### src/rtl/cpu_ctrl_pkg.sv
// Shared encodings and word-assembly constants for the CPU run controller.
package cpu_ctrl_pkg;

   typedef enum logic [1:0] {
      ST_IDLE  = 2'd0,
      ST_LOAD  = 2'd1,
      ST_RUN   = 2'd2,
      ST_DRAIN = 2'd3
   } ctrl_state_e;

   localparam int BYTES_PER_WORD = 4;
   localparam int INSTR_W        = 32;
   localparam int BYTE_IDX_W     = $clog2(BYTES_PER_WORD);

endpackage

### src/rtl/cpu_run_controller_byte_word_assembler.sv
// Packs the little-endian program byte stream into 32-bit instruction words.
// Pulses word_done_o for the cycle after the fourth byte of a word is accepted.
module byte_word_assembler
   import cpu_ctrl_pkg::*;
(
   input  logic               clk,
   input  logic               rst,
   input  logic               clear_i,
   input  logic               accept_i,
   input  logic [7:0]         byte_i,
   output logic               last_byte_o,
   output logic               word_done_o,
   output logic [INSTR_W-1:0] word_o
);

   logic [BYTE_IDX_W-1:0] byte_cnt_q, byte_cnt_d;
   logic [INSTR_W-1:0]    word_q, word_d;
   logic                  word_done_q;

   always_comb begin
      byte_cnt_d  = byte_cnt_q;
      word_d      = word_q;
      last_byte_o = accept_i && (byte_cnt_q == BYTE_IDX_W'(BYTES_PER_WORD - 1));
      if (accept_i) begin
         word_d[8*byte_cnt_q +: 8] = byte_i;
         byte_cnt_d = byte_cnt_q + BYTE_IDX_W'(1);
      end
      // Clearing only drops the partial count; a completing byte still yields its word.
      if (clear_i) begin
         byte_cnt_d = '0;
      end
   end

   always_ff @(posedge clk) begin
      if (rst) begin
         byte_cnt_q  <= '0;
         word_q      <= '0;
         word_done_q <= 1'b0;
      end else begin
         byte_cnt_q  <= byte_cnt_d;
         word_q      <= word_d;
         word_done_q <= last_byte_o;
      end
   end

   assign word_done_o = word_done_q;
   assign word_o      = word_q;

endmodule

### src/rtl/cpu_run_controller.sv
// Run/load/drain sequencer for the pipelined RISC-V core.
// Optional SINGLE_STEP_EN adds cmd_step for one-cycle execution from IDLE.
//
// state    | meaning
// ST_IDLE  | parked, pipeline frozen
// ST_LOAD  | streaming program bytes into instruction memory
// ST_RUN   | executing; first cycle flushes PC and pipeline
// ST_DRAIN | back-end advancing with fetch held, for DRAIN_CYCLES cycles
module cpu_run_controller
   import cpu_ctrl_pkg::*;
#(
   parameter int ADDR_W       = 5,
   parameter int DRAIN_CYCLES = 4
) (
   input  logic               clk,
   input  logic               rst,
   input  logic               cmd_load,
   input  logic               cmd_run,
   input  logic               cmd_stop,
   input  logic [7:0]         in_data,
   input  logic               in_valid,
   output logic               in_ready,
   output logic               imem_we,
   output logic [ADDR_W-1:0]  imem_waddr,
   output logic [INSTR_W-1:0] imem_wdata,
   input  logic               halt_req,
   output logic               cpu_en,
   output logic               fetch_hold,
   output logic               cpu_flush,
   output logic [1:0]         state,
`ifdef SINGLE_STEP_EN
   input  logic               cmd_step,
`endif
   output logic [ADDR_W:0]    words_loaded
);

   localparam int             DRAIN_W   = $clog2(DRAIN_CYCLES + 1);
   localparam logic [ADDR_W:0] WORDS_MAX = (ADDR_W+1)'(2**ADDR_W);

   ctrl_state_e         state_q, state_d;
   logic [DRAIN_W-1:0]  drain_q, drain_d;
   logic [ADDR_W:0]     words_q, words_d;
   logic [ADDR_W-1:0]   waddr_q, waddr_d;
   logic                cpu_en_q, cpu_en_d;
   logic                fetch_hold_q, fetch_hold_d;
   logic                cpu_flush_q, cpu_flush_d;
   logic                clear_word;
   logic                last_byte;
   logic                accept;

   assign in_ready = (state_q == ST_LOAD) && (words_q < WORDS_MAX);
   assign accept   = in_valid && in_ready;

   byte_word_assembler u_asm (
      .clk         (clk),
      .rst         (rst),
      .clear_i     (clear_word),
      .accept_i    (accept),
      .byte_i      (in_data),
      .last_byte_o (last_byte),
      .word_done_o (imem_we),
      .word_o      (imem_wdata)
   );

   always_comb begin
      state_d      = state_q;
      drain_d      = drain_q;
      words_d      = words_q;
      waddr_d      = waddr_q;
      cpu_en_d     = 1'b0;
      fetch_hold_d = 1'b0;
      cpu_flush_d  = 1'b0;
      clear_word   = 1'b0;

      if (last_byte) begin
         words_d = words_q + (ADDR_W+1)'(1);
         waddr_d = words_q[ADDR_W-1:0];
      end

      unique case (state_q)
         ST_IDLE: begin
            if (cmd_load) begin
               state_d    = ST_LOAD;
               words_d    = '0;
               clear_word = 1'b1;
            end else if (cmd_run) begin
               state_d     = ST_RUN;
               cpu_flush_d = 1'b1;
`ifdef SINGLE_STEP_EN
            end else if (cmd_step) begin
               cpu_en_d = 1'b1;
`endif
            end
         end
         ST_LOAD: begin
            if (cmd_load) begin
               words_d    = '0;
               clear_word = 1'b1;
            end else if (cmd_run) begin
               state_d     = ST_RUN;
               cpu_flush_d = 1'b1;
               clear_word  = 1'b1;
            end else if (cmd_stop) begin
               state_d    = ST_IDLE;
               clear_word = 1'b1;
            end
         end
         ST_RUN: begin
            cpu_en_d = 1'b1;
            if (halt_req || cmd_stop) begin
               state_d      = ST_DRAIN;
               drain_d      = DRAIN_W'(DRAIN_CYCLES);
               fetch_hold_d = 1'b1;
            end
         end
         ST_DRAIN: begin
            drain_d = drain_q - DRAIN_W'(1);
            if (drain_q == DRAIN_W'(1)) begin
               state_d = ST_IDLE;
            end else begin
               cpu_en_d     = 1'b1;
               fetch_hold_d = 1'b1;
            end
         end
         default: state_d = ST_IDLE;
      endcase
   end

   always_ff @(posedge clk) begin
      if (rst) begin
         state_q      <= ST_IDLE;
         drain_q      <= '0;
         words_q      <= '0;
         waddr_q      <= '0;
         cpu_en_q     <= 1'b0;
         fetch_hold_q <= 1'b0;
         cpu_flush_q  <= 1'b0;
      end else begin
         state_q      <= state_d;
         drain_q      <= drain_d;
         words_q      <= words_d;
         waddr_q      <= waddr_d;
         cpu_en_q     <= cpu_en_d;
         fetch_hold_q <= fetch_hold_d;
         cpu_flush_q  <= cpu_flush_d;
      end
   end

   assign state        = state_q;
   assign words_loaded = words_q;
   assign imem_waddr   = waddr_q;
   assign cpu_en       = cpu_en_q;
   assign fetch_hold   = fetch_hold_q;
   assign cpu_flush    = cpu_flush_q;

endmodule

### config.mk
export PLATFORM = ihp-sg13g2
export DESIGN_NAME = cpu_run_controller
export DESIGN_NICKNAME = d
export VERILOG_FILES = /design/src/rtl/cpu_ctrl_pkg.sv /design/src/rtl/cpu_run_controller_byte_word_assembler.sv /design/src/rtl/cpu_run_controller.sv
export SDC_FILE = /design/constraint.sdc
export NUM_CORES = 1
export LEC_CHECK = 0
export ABC_AREA = 1
export BUFFER_PORTS_ARGS = -buffer_cell sg13g2_buf_2
export CAP_MARGIN = 5
export CORE_UTILIZATION = 45
export CTS_BUF_LIST = sg13g2_buf_8
export DETAILED_ROUTE_END_ITERATION = 12
export PLACE_DENSITY = 0.73
export SYNTH_ARGS = -nofsm -noshare
export SYNTH_HDL_FRONTEND = slang
export SYNTH_SLANG_ARGS = --single-unit
### constraint.sdc
create_clock -name clk -period 2 [get_ports clk]
set_clock_uncertainty 0.1 [all_clocks]
set_input_delay 0.2 -clock clk [delete_from_list [all_inputs] [get_ports clk]]
set_output_delay 0.2 -clock clk [all_outputs]
set_load 0.005 [all_outputs]
Word level (Yosys, flattened, before mapping)
Index checks and enable logic that the tools add are counted.

operators by class
  add/subtract/negate cells = 4
  multipliers = 0
  divide/modulo/power cells = 0
  $lt $le $gt $ge = 1
  equal/unequal tests = 10
  shifts and indexed selects = 2
  mux-type cells = 24
  bitwise logic cells = 1
  reductions and logical operators = 11

operators with widths
  kind                     count
  $neg 5->34               1
  $shift 8x34->32 const A  1
  $shiftx 8x34->32         1
  $bwmux 32                1
  $mux 6                   3
  $mux 2                   7
  $pmux 2 s4               1
  $mux 1                   7
  $add 6x1->6 const B      1
  $eq 2x2->1 const B       3
  $lt 6x6->1 const B       1
  $ne 2x2->1 const B       3
  $ne 3x3->1 const B       2
  $pmux 1 s2               3
  $pmux 3 s2               1
  $reduce_and 5->1         1
  $reduce_or 2->1          2
  $eq 3x1->1 const B       1
  $logic_and 1x1->1        3
  $mux 3                   1
  $reduce_or 3->1          1
  $sub 3x1->3 const B      1
  $add 2x1->2 const B      1
  $eq 2x1->1 const B       1
  5 further kinds          5

storage, ports and cells
  register bits = 54
  latch bits = 0
  RAM bits = 0
  bits in read-only memories = 0
  output and inout port bits = 50
  logic and storage cells = 63
  memories = 0

Longest topological paths before layout
Gate-level depths: netlist (run 1).

  depth after elaboration = 7
  depth in mapped cells = 9
  depth with buffers taken out = 8

Hierarchy
Synthesis (run 1) repeated with hierarchy kept, for this count alone.

second synthesis, totals
  cell total of the unflattened synthesis = 325
  area, all modules = 4882.6 sq um

by module, submodules not included
  module               times used  cells each  area an instance (sq um)
  byte_word_assembler  1           209         3135.3
  cpu_run_controller   1           116         1747.3

Worst setup path before layout (run 1)
OpenSTA, ideal clock, no wires.

  kind = register to register
  start = register state_q[0] (netlist: state[0])
  end = register u_asm.word_q[13] (netlist: u_asm.word_o[13])
  setup time = 122 ps
  data arrival time = 950 ps
  slack = 827 ps
  cell stages (with the launch flop) = 9
  path buffers = 1
  path through = dfrbpq_1 -> inv_8 -> nor3_2 -> nand2_2 -> nor2_1 -> nand2_2 -> buf_4 -> o21ai_1 -> a21oi_1

between the ends
  cells in the longest elaborated chain, start to end = 3

RTL lines
  item                    line                                          RTL
  start, declared         cpu_run_controller.sv:40                      ctrl_state_e state_q, state_d;
  start signal, assigned  cpu_run_controller.sv:139                     state_q <= state_d;
  $eq 2x1->1              cpu_run_controller.sv:51                      assign in_ready = (state_q == ST_LOAD) && (words_q < WORDS_MAX);
  $logic_and 1x1->1       cpu_run_controller.sv:51
  named net in_ready      cpu_run_controller.sv:22                      output logic in_ready,
  $logic_and 1x1->1       cpu_run_controller.sv:52                      assign accept = in_valid && in_ready;
  end signal, assigned    cpu_run_controller_byte_word_assembler.sv:41  word_q <= word_d;
  end, declared           cpu_run_controller_byte_word_assembler.sv:17  logic [INSTR_W-1:0] word_q, word_d;

The timed path passes the listed nets, and every way through them passes these cells.
A chain may end at the register's enable or synchronous reset.

Worst setup path after layout (run 1)
  start = register state_q[0] (netlist: state[0])
  end = register u_asm.word_q[25] (netlist: u_asm.word_o[25])

between the ends
  cells in the longest elaborated chain, start to end = 3

RTL lines
  item               line
  $eq 2x1->1         cpu_run_controller.sv:51
  $logic_and 1x1->1  cpu_run_controller.sv:51
  $logic_and 1x1->1  cpu_run_controller.sv:52

Every way passes these cells.

==> out/qor.txt, run 1 <==
Final Hold Vio Count: 0
Layout area overhead: 27.5%
Final instance area: 5530 µm²
R2R Setup Slk: 590 ps
Worst Path Max Fanout: 8
RD Place Congestion: 0.481
Tmin final: 1410 ps
# clock sinks: 54
Crit path top cell by count: buf_1
R2r startpoint: state[0]
I/O Pins: 65
Cell variety after synth: 24
Max Clock Freq: 0.710 GHz
Internal: 2050 µW
Number of CTS-inserted buffers: 9
CTS tree: done
RSZ-0062 raised after global routing: false
Max incr delay on CP: 270 ps
Min-Delay Endpoint: cpu_flush
Worst hold path type: in -> reg
Maximum vdd drop: 4.81 mV
Hold depth: 3
Synth Area per Inst: 16.6 µm²
Root Buffer: buf_8
Pwr per Cell Area: 455 nW/µm²
Die area: 17700 µm²
# Max-Cap Violations: 0
Crit. End Element: flop
Taps Inserted: 0
FF+latch count, synth: 54
Register area share after synthesis: 61.0%
First DRT Iteration DRCs: 93
Cells traversed along the worst timing path: inv_8 > nor3_2 > nand2_2 > nor2_2 > buf_1 > buf_1 > o21ai_1 > a21oi_1
Final worst setup slack: 591 ps
Clock-pin slew on the worst setup and hold paths: 30 ps
Vias per cell: 4.92
CP max stage cell: dfrbpq_1
Worst slack, placed: 597 ps
Clk pwr share: 23.1%
Buf/Inv on CP: 3
DRT Pass-1 Iters: 4
Final setup viols: 0
First-pass GRT wire length: 12.5 mm
Max layer used: Metal4
Routed via count: 1933
HP Start: cmd_run
Grt total ovfl: 0
P_sw: 470 µW
Sw Ratio: 18.7%
# rows: 25
Fill cells: 515
Ant diodes: 0
Port bufs: 64
Status: finished clean
Setup tns final: 0 ps
Flop pwr share: 64.9%
Post-CTS setup buffers: 0
Yosys warning count: 1
Metal3 WL: 3.23 mm
Drt total wl: 7.99 mm
Kind of cell adding the most delay to the critical path: buffers and inverters
Worst r2r path cells: 8
Synth Flop Type: dfrbpq_1
Vias in the first global route: 1961
Critical Path RT: 1950 ps
Final Cycle Share: 70.5%
Flip-flop and latch area: 2650 µm²
Clk buf depth: 2
Post-Syn Instances: 261
H-tree depth: 3
Routed Metal4 length: 92 µm
WS Path Type: reg -> reg
Hold WS: 121 ps
Combinational power share: 11.9%
Worst slew pin tran: 283 ps
Area occupied by multi-input gates: 1280 µm²
GRT Total Usage: 6.45%
Worst EP arrival: 1360 ps
DRT Metal2 WL: 4.68 mm
Resized cells post-CTS: 0
Initial antenna violation count: 0
Worst setup SP type: flop
Die X: 133 µm
Routed WL per cell: 20.3 µm
Starting Density: 47.1%
Placed inst area: 5300 µm²
Core Footprint: 9210 µm²
Routed Antenna Nets: 0
Pins over their fanout limit: 0
Hold buffer count at CTS: 0
Die height: 133 µm
Reg-to-reg critical path endpoint: u_asm.word_o[25]
Syn Std Cell Area: 4330 µm²
Leak: 0.253 µW
Largest net degree at the start of global routing: 9
Nets: 408
Rel. slew slack: 88.7%
Max Transition Viols Final: 0
Clock latency on the worst-skew pair: 170 ps
Share of layout cells above drive strength 1: 20.4%
# DRC: 0
Post-DP HPWL: 6.47 mm
tightest hold or removal path: cells and delay by family:
| kind | cells | cell delay, ps |
|---|---|---|
| buffers and inverters | 2 | 110 |
| and+or+nand+nor | 1 | 40 |
cell type report:
class,instances,share of cell area (%)
flip-flops and latches,54,47.9
clock inverters,2,0.197
tie cells,54,7.09
clock buffers,9,3.84
inverters,52,5.35
multi-input cells,143,23.1
repair buffers,79,12.5
sequential cells by signal, summed over array words and instances, names as in the netlist:
name / flops
cpu_en: 1
cpu_flush: 1
drain_q: 3
fetch_hold: 1
imem_waddr: 5
state: 2
u_asm.byte_cnt_q: 2
u_asm.word_done_o: 1
u_asm.word_o: 32
words_loaded: 6
Yosys cell counts, types with 2 or more instances:
master	instances	area (µm²)
nor2_1	20	145
buf_4	3	43.5
o21ai_1	39	354
dfrbpq_1	54	2650
nor3_2	2	32.7
buf_1	5	36.3
inv_1	51	278
nand3_1	4	36.3
a21oi_1	45	408
nor2b_1	2	18.1
nand2_2	2	21.8
nor3_1	9	81.6
nand2_1	12	87.1
buf_2	3	27.2
placed cells by master (no fill, tap or decap):
| cell | synthesis | final |
|---|---|---|
| a21oi_1 | 45 | 45 |
| nand2_1 | 12 | 12 |
| nand2_2 | 2 | 2 |
| nor2b_1 | 2 | 2 |
| nor3_1 | 9 | 9 |
| inv_8 | 1 | 1 |
| nor4_1 | 1 | 1 |
| a22oi_1 | 1 | 1 |
| xnor2_1 | 1 | 1 |
| buf_1 | 5 | 14 |
| nor2_2 | 1 | 1 |
| nand3_1 | 4 | 4 |
| buf_8 | 0 | 9 |
| a21o_1 | 1 | 1 |
| dfrbpq_1 | 54 | 54 |
| xor2_1 | 1 | 1 |
| tiehi | 1 | 54 |
| nor2_1 | 20 | 20 |
| buf_2 | 3 | 65 |
| nand4_1 | 1 | 1 |
| nor3_2 | 2 | 2 |
| and2_1 | 1 | 1 |
| inv_1 | 51 | 53 |
| o21ai_1 | 39 | 39 |
per-stage QoR:
stage	util, %	power (µW)	instances
final	60.0	2520	393
after global routing	60.0	2620	393
after CTS	60.0	2540	393
after detailed placement	57.6	1950	382
after global placement	57.6	1950	382
after floorplan	-	1830	314
cells by family (layout without fill, tap and decap cells):
group | after synthesis | count (layout) | synth area share (%)
compound gates | 86 | 86 | 18.1
other cells | 1 | 54 | 0.167
flops | 54 | 54 | 61.0
simple gates | 55 | 55 | 10.7
xor+xnor | 2 | 2 | 0.670
buf+inv | 63 | 142 | 9.29
how the worst max path moves through the flow:
stage | startpoint | end | slack [ps] | depth (start not counted)
after floorplan | state[0] | u_asm.word_o[13] | 830 | 8
after global placement | state[0] | u_asm.word_o[3] | 650 | 8
after detailed placement | state[0] | u_asm.word_o[28] | 600 | 8
after CTS | state[0] | u_asm.word_o[28] | 590 | 8
after global routing | state[0] | u_asm.word_o[14] | 440 | 9
final | state[0] | u_asm.word_o[25] | 590 | 8
power groups by stage:
stage	combinational (µW)	clock, µW	sequential (µW)
floorplan	189	0	1640
detailed placement	303	0	1650
finish	300	582	1630
global placement	299	0	1650
global route	342	642	1640
CTS	304	603	1630
layer usage:
layer	GRT usage, %	up-vias
Metal5	0	-
Metal4	0	0
Metal3	9.17	21
Metal2	17.7	817
Metal1	-	1095
Power figures use the tool's default switching activity.
==> run 2: changes to the inputs <==
Settings changed: PLACE_DENSITY 0.73 to 0.76.
Clock period 2 ns to 1.15 ns, I/O delays scaled along.
==> out/qor.txt, run 2 (synthesis results as in run 1) <==
Clock-pin slew on the worst setup and hold paths: 30 ps (about the same)
RD Place Congestion: 0.473 (-1.6%)
Failing checks: negative setup slack
Vias in the first global route: 1984 (+1.2%)
Hold depth: 2 (-1)
CTS tree: done
Worst r2r path cells: 9 (+1)
First-pass GRT wire length: 12.5 mm (+0.58%)
Clk buf depth: 2 (unchanged)
Max Clock Freq: 0.861 GHz (+21%)
Fill cells: 501 (-2.7%)
Worst EP arrival: 1120 ps (-240 ps)
Rel. slew slack: 93.5% (+4.8 points)
Die area: 17700 µm² (unchanged)
Min-Delay Endpoint: cpu_flush
R2R Setup Slk: -10 ps (-600 ps)
Die height: 133 µm (unchanged)
DRT Metal2 WL: 5.26 mm (+13%)
WS Path Type: reg -> reg
Area occupied by multi-input gates: 1350 µm² (+5.2%)
Pins over their fanout limit: 0 (unchanged)
Max reg flops: 32 (unchanged)
Combinational power share: 15.7% (+3.8 points)
Worst hold path type: in -> reg
Hold WS: 35.3 ps (-86.0 ps)
P_sw: 876 µW (+87%)
Drt total wl: 8.75 mm (+9.4%)
Max Transition Viols Final: 0 (unchanged)
Root Buffer: buf_8
# DRC: 0 (unchanged)
Post-DP HPWL: 6.73 mm (+4.0%)
Number of CTS-inserted buffers: 9 (unchanged)
Layout area overhead: 38.5%
Commonest non-fill, non-tap cells in the layout: 74 x buf_2, 54 x tiehi, 53 x dfrbpq_1, 52 x inv_1, 42 x a21oi_1
Initial antenna violation count: 0 (unchanged)
Worst slew pin tran: 163 ps (-121 ps)
Port bufs: 64 (unchanged)
Crit. End Element: flop
Flop pwr share: 62.2% (-2.7 points)
First DRT Iteration DRCs: 140 (+51%)
Status: finished, violations left
GRT Total Usage: 6.48% (+0.029 points)
Routed via count: 2133 (+10%)
Reg-to-reg critical path endpoint: u_asm.word_o[4]
R2r startpoint: state[0]
Share of layout cells above drive strength 1: 27.7% (+7.3 points)
Worst setup SP type: flop
Clock latency on the worst-skew pair: 170 ps (about the same)
Grt total ovfl: 0 (unchanged)
Final setup viols: 8 (+8)
Worst slack, placed: -10.8 ps (-608 ps)
Clk pwr share: 22.0% (-1.1 points)
Flip-flop and latch area: 2650 µm² (about the same)
# rows: 25 (unchanged)
Pwr per Cell Area: 758 nW/µm² (+66%)
Final instance area: 6000 µm² (+8.6%)
RSZ-0062 raised after global routing: true
DRT Pass-1 Iters: 4 (unchanged)
Routed WL per cell: 20.5 µm (+0.97%)
# clock sinks: 54 (unchanged)
Critical Path RT: 1100 ps (-850 ps)
Final worst setup slack: -12.0 ps (-603 ps)
Sw Ratio: 19.3% (+0.60 points)
Internal: 3670 µW (+79%)
Placed inst area: 5530 µm² (+4.3%)
Vias per cell: 5.01 (+1.8%)
Starting Density: 47.1% (unchanged)
Ant diodes: 0 (unchanged)
Routed Metal4 length: 252 µm (+170%)
Core Footprint: 9210 µm² (unchanged)
Hold buffer count at CTS: 0 (unchanged)
Leak: 0.228 µW (-9.8%)
Final Hold Vio Count: 0 (unchanged)
Taps Inserted: 0 (unchanged)
I/O Pins: 65 (unchanged)
H-tree depth: 3 (unchanged)
Nets: 441 (+8.1%)
HP Start: rst
Worst Path Max Fanout: 8 (unchanged)
Metal3 WL: 3.23 mm (+0.19%)
Tmin final: 1160 ps (-247 ps)
Routed Antenna Nets: 0 (unchanged)
Die X: 133 µm (unchanged)
# Max-Cap Violations: 0 (unchanged)
Final Cycle Share: 101% (+31 points)
Commonest non-fill, non-tap cell in the layout: buf_2
Largest net degree at the start of global routing: 9 (unchanged)
Maximum vdd drop: 6.87 mV (+43%)
run 2: cell types whose count changed in the layout (fill, tap and decap cells not counted), moves of 6 or more:
cell    before  now
buf_2       65   74
nor2_2       1    7
nor2_1      20   14
buf_4        0    7
buf_8        9   15
buf_1       14   25
run 2: worst max-delay path by stage:
stage,start,endpoint,slack (ps)
4_1_cts,state[0],u_asm.word_o[8],0.7
6_report,state[0],u_asm.word_o[4],-10
3_3_place_gp,state[0],u_asm.word_o[2],20
2_1_floorplan,state[1],u_asm.word_o[13],20
3_5_place_dp,state[0],u_asm.word_o[19],-10
5_1_grt,state[0],u_asm.word_o[16],-100
run 2: what timing repair did:
action	4_1_cts	5_1_grt
resized for setup	1	23
setup buffers	2	14
setup endpoints to repair	15	41
pin swaps	1	6
run 2: worst max-delay path, cell delays in order (launching register included):
cell      delay [ps]
dfrbpq_2         210
inv_8             30
nor3_2           100
nand2_2          120
inv_2             60
nand3_1           80
buf_4            120
buf_8             80
o21ai_1           90
a21oi_1           50
run 2: area by class of cell:
type	instances	area share, %
Inverter	52	4.96
Tie cell	54	6.53
Timing Repair Buffer	112	18.3
Clock buffer	9	3.54
Multi-Input combinational cell	143	22.4
Clock inverter	2	0.181
Sequential cell	54	44.1
run 2: per-stage QoR:
step | std cells | power (µW) | util (%) | TNS (ps)
after floorplan | 314 | 3190 | - | 0
after global placement | 399 | 3450 | 60.1 | 0
after detailed placement | 399 | 3470 | 60.1 | -31.2
after CTS | 412 | 4490 | 62.7 | 0
after global routing | 426 | 4740 | 65.2 | -2180
final | 426 | 4550 | 65.2 | -47.9
run 2: power by group through the flow:
| stage | Combinational (µW) | Clock, µW | Sequential (µW) |
|---|---|---|---|
| after floorplan | 329 | 0 | 2860 |
| after global placement | 604 | 0 | 2850 |
| after detailed placement | 615 | 0 | 2860 |
| after CTS | 623 | 1040 | 2830 |
| after global routing | 798 | 1100 | 2840 |
| final | 715 | 1000 | 2830 |
run 2: layer usage:
metal   vias to the layer above  global-route usage (%)  share of wire, %
Metal2                      921                    18.4                60
Metal1                     1165                       -                 -
Metal3                       47                    8.75                37
Metal5                        -                       0                 0
Metal4                        0                       0               2.9
==> run 3: changes to the inputs <==
Settings changed: PLACE_DENSITY 0.76 to 0.75, SYNTH_HIERARCHICAL set to 1.
==> out/qor.txt, run 3 <==
Status: finished, violations left
Failing checks: negative setup slack
Nets: 503 (+14%)
Routed Antenna Nets: 0 (unchanged)
Placed inst area: 5950 µm² (+7.6%)
Post-Syn Instances: 325 (+25%)
Pwr per Cell Area: 636 nW/µm² (-16%)
Register area share after synthesis: 54.2% (-6.8 points)
Setup tns final: -3670 ps (-3620 ps)
Dpl cells: 463 (+16%)
WS Path Type: reg -> reg
Max Transition Viols Final: 0 (unchanged)
Min-Delay Endpoint: u_asm/word_o[24]
First-pass GRT wire length: 15.0 mm (+19%)
Maximum vdd drop: 16.7 mV (+140%)
Combinational power share: 10.0% (-5.7 points)
CTS tree: done
Flip-flop and latch area: 2650 µm² (about the same)
# clock sinks: 54 (unchanged)
Ant diodes: 0 (unchanged)
Internal: 3420 µW (-6.8%)
Fin cells: 493 (+16%)
Max reg flops: 32 (unchanged)
Fill cells: 593 (+18%)
H-tree depth: 3 (unchanged)
Vias in the first global route: 2428 (+22%)
I/O Pins: 65 (unchanged)
Worst setup SP type: flop
RSZ-0062 raised after global routing: true
Count leader, synth: nand2_1
Critical Path RT: 1110 ps (about the same)
DRT Pass-1 Iters: 4 (unchanged)
Clock latency on the worst-skew pair: 180 ps (about the same)
Share of layout cells above drive strength 1: 24.3% (-3.4 points)
Commonest cells in the netlist: 79 x nand2_1, 56 x nor2_1, 54 x dfrbpq_1
Final Cycle Share: 122% (+21 points)
Cell variety after synth: 25 (+4.2%)
Final instance area: 6560 µm² (+9.3%)
Syn Std Cell Area: 4880 µm² (+13%)
Largest area contributor in the netlist: dfrbpq_1
Starting Density: 46.1% (-0.93 points)
Clk buf depth: 2 (unchanged)
Number of CTS-inserted buffers: 9 (unchanged)
Routed WL per cell: 19.6 µm (-4.4%)
Layout area overhead: 34.4%
Largest cells by area after synthesis: dfrbpq_1 54%, nand2_1 12%, nor2_1 8.3%
Pins over their fanout limit: 0 (unchanged)
Largest net degree at the start of global routing: 9 (unchanged)
Crit. End Element: flop
Commonest non-fill, non-tap cell in the layout: nand2_1
Final setup viols: 45 (+37)
Flop pwr share: 64.3% (+2.1 points)
Leak: 0.286 µW (+26%)
Clock-pin slew on the worst setup and hold paths: 30 ps (about the same)
# Max-Cap Violations: 0 (unchanged)
Area occupied by multi-input gates: 1890 µm² (+40%)
HP Start: in_data[0]
Port bufs: 64 (unchanged)
GRT Total Usage: 6.91% (+0.42 points)
Final Hold Vio Count: 0 (unchanged)
Rel. slew slack: 92.7% (-0.80 points)
Drt total wl: 9.68 mm (+11%)
Worst EP arrival: 1360 ps (+240 ps)
First DRT Iteration DRCs: 144 (+2.9%)
R2R Setup Slk: -250 ps (-240 ps)
Overall power: 4170 µW (-8.3%)
R2r startpoint: state[1]
Root Buffer: buf_8
# DRC: 0 (unchanged)
Tmin final: 1400 ps (+242 ps)
# rows: 27 (+8.0%)
Grt total ovfl: 0 (unchanged)
Max Clock Freq: 0.712 GHz (-17%)
Share of the synthesized area in the top cell type: 54.2% (-6.8 points)
Hold depth: 3 (+1)
FF+latch count, synth: 54 (unchanged)
Worst slew pin tran: 183 ps (+20.2 ps)
Taps Inserted: 0 (unchanged)
Worst r2r path cells: 13 (+4)
Worst hold path type: in -> reg
Post-DP HPWL: 7.25 mm (+7.8%)
Die X: 139 µm (+4.5%)
Yosys warning count: 4 (+3)
Final worst setup slack: -254 ps (-242 ps)
Routed via count: 2387 (+12%)
Sw Ratio: 18.0% (-1.3 points)
Reg-to-reg critical path endpoint: words_loaded[4]
Die height: 139 µm (+4.5%)
Worst Path Max Fanout: 4 (-4)
Clk pwr share: 25.7% (+3.7 points)
Vias per cell: 4.84 (-3.3%)
Commonest non-fill, non-tap cells in the layout: 76 x nand2_1, 70 x buf_2, 54 x tiehi, 52 x dfrbpq_1, 47 x nor2_1
Worst slack, placed: -244 ps (-234 ps)
P_sw: 750 µW (-14%)
Synth Flop Type: dfrbpq_1
Core Footprint: 10600 µm² (+15%)
RD Place Congestion: 0.552 (+17%)
Initial antenna violation count: 0 (unchanged)
Synth Area per Inst: 15.0 µm² (-9.5%)
Die area: 19400 µm² (+9.2%)
[run 3: changes by cell type in the layout (fill, tap and decap cells not counted), moves of 4 or more]
cell	delta
nor2_2	+4
a21oi_1	-31
inv_1	-12
nand2b_1	+18
buf_4	-4
nor2_1	+33
o21ai_1	-32
nand2_1	+67
buf_2	-4
nand3_1	+10
nor2b_1	+16
nor3_1	-5
[run 3: power by group through the flow]
stage	combinational [µW]	clock, µW	sequential [µW]
2_1_floorplan	241	0	2720
3_3_place_gp	395	0	2710
3_5_place_dp	401	0	2710
4_1_cts	431	1100	2680
5_1_grt	480	1170	2690
6_report	416	1070	2680
[run 3: worst max path at each step]
| stage | startpoint | depth (start not counted) | slack, ps | endpoint |
|---|---|---|---|---|
| 2_1_floorplan | state[1] | 14 | -450 | words_loaded[5] |
| 3_3_place_gp | state[1] | 12 | -140 | words_loaded[5] |
| 3_5_place_dp | state[1] | 12 | -240 | words_loaded[5] |
| 4_1_cts | state[1] | 12 | -190 | words_loaded[5] |
| 5_1_grt | state[1] | 13 | -330 | words_loaded[4] |
| 6_report | state[1] | 13 | -250 | words_loaded[4] |
[run 3: through the flow]
step	utilization, %	hold WS [ps]
detailed placement	56.2	174
finish	62.0	24.5
global route	62.0	13.8
global placement	56.2	167
floorplan	-	67.7
CTS	60.1	14.2
[run 3: kinds of logic after synthesis]
logic type | synth area share [%]
AO/OA/AOI/OAI | 3.53
XOR/XNOR | 0.297
buffers and inverters | 8.14
flip-flops | 54.2
other | 0.297
AND/OR/NAND/NOR | 33.6
[run 3: critical path: stages, from the launching register on]
cell,delay (ps)
dfrbpq_2,190
inv_4,30
nand2_2,50
nor2_2,50
and2_2,100
nand3_1,100
buf_4,120
inv_8,20
nand2_2,50
nor3_2,140
buf_1,110
and2_1,100
nor2_1,50
nor2_2,60
[run 3: final cells by class]
cell class | count | share of cell area, %
sequential | 54 | 40.4
multi-input combinational | 223 | 28.8
timing repair buffer | 109 | 17.5
tie | 54 | 5.97
inverter | 37 | 3.57
clock buffer | 9 | 3.24
clock inverter | 7 | 0.581
[run 3: repair_timing]
item	in CTS	in global routing
hold endpoints to repair	2	0
hold buffers	1	0
setup buffers	13	11
pin swaps	11	8
setup endpoints to repair	44	47
resized for setup	12	29
[run 3: per-layer routing]
metal   share of wire (%)  global-route usage (%)  up-vias  routed length [µm]
Metal3                 41                    10.5       45                3970
Metal4                2.5                       0        2                 245
Metal2                 56                    18.0     1025                5460
Metal5              0.021                       0        -                   2
Metal1                  -                       -     1315                   -
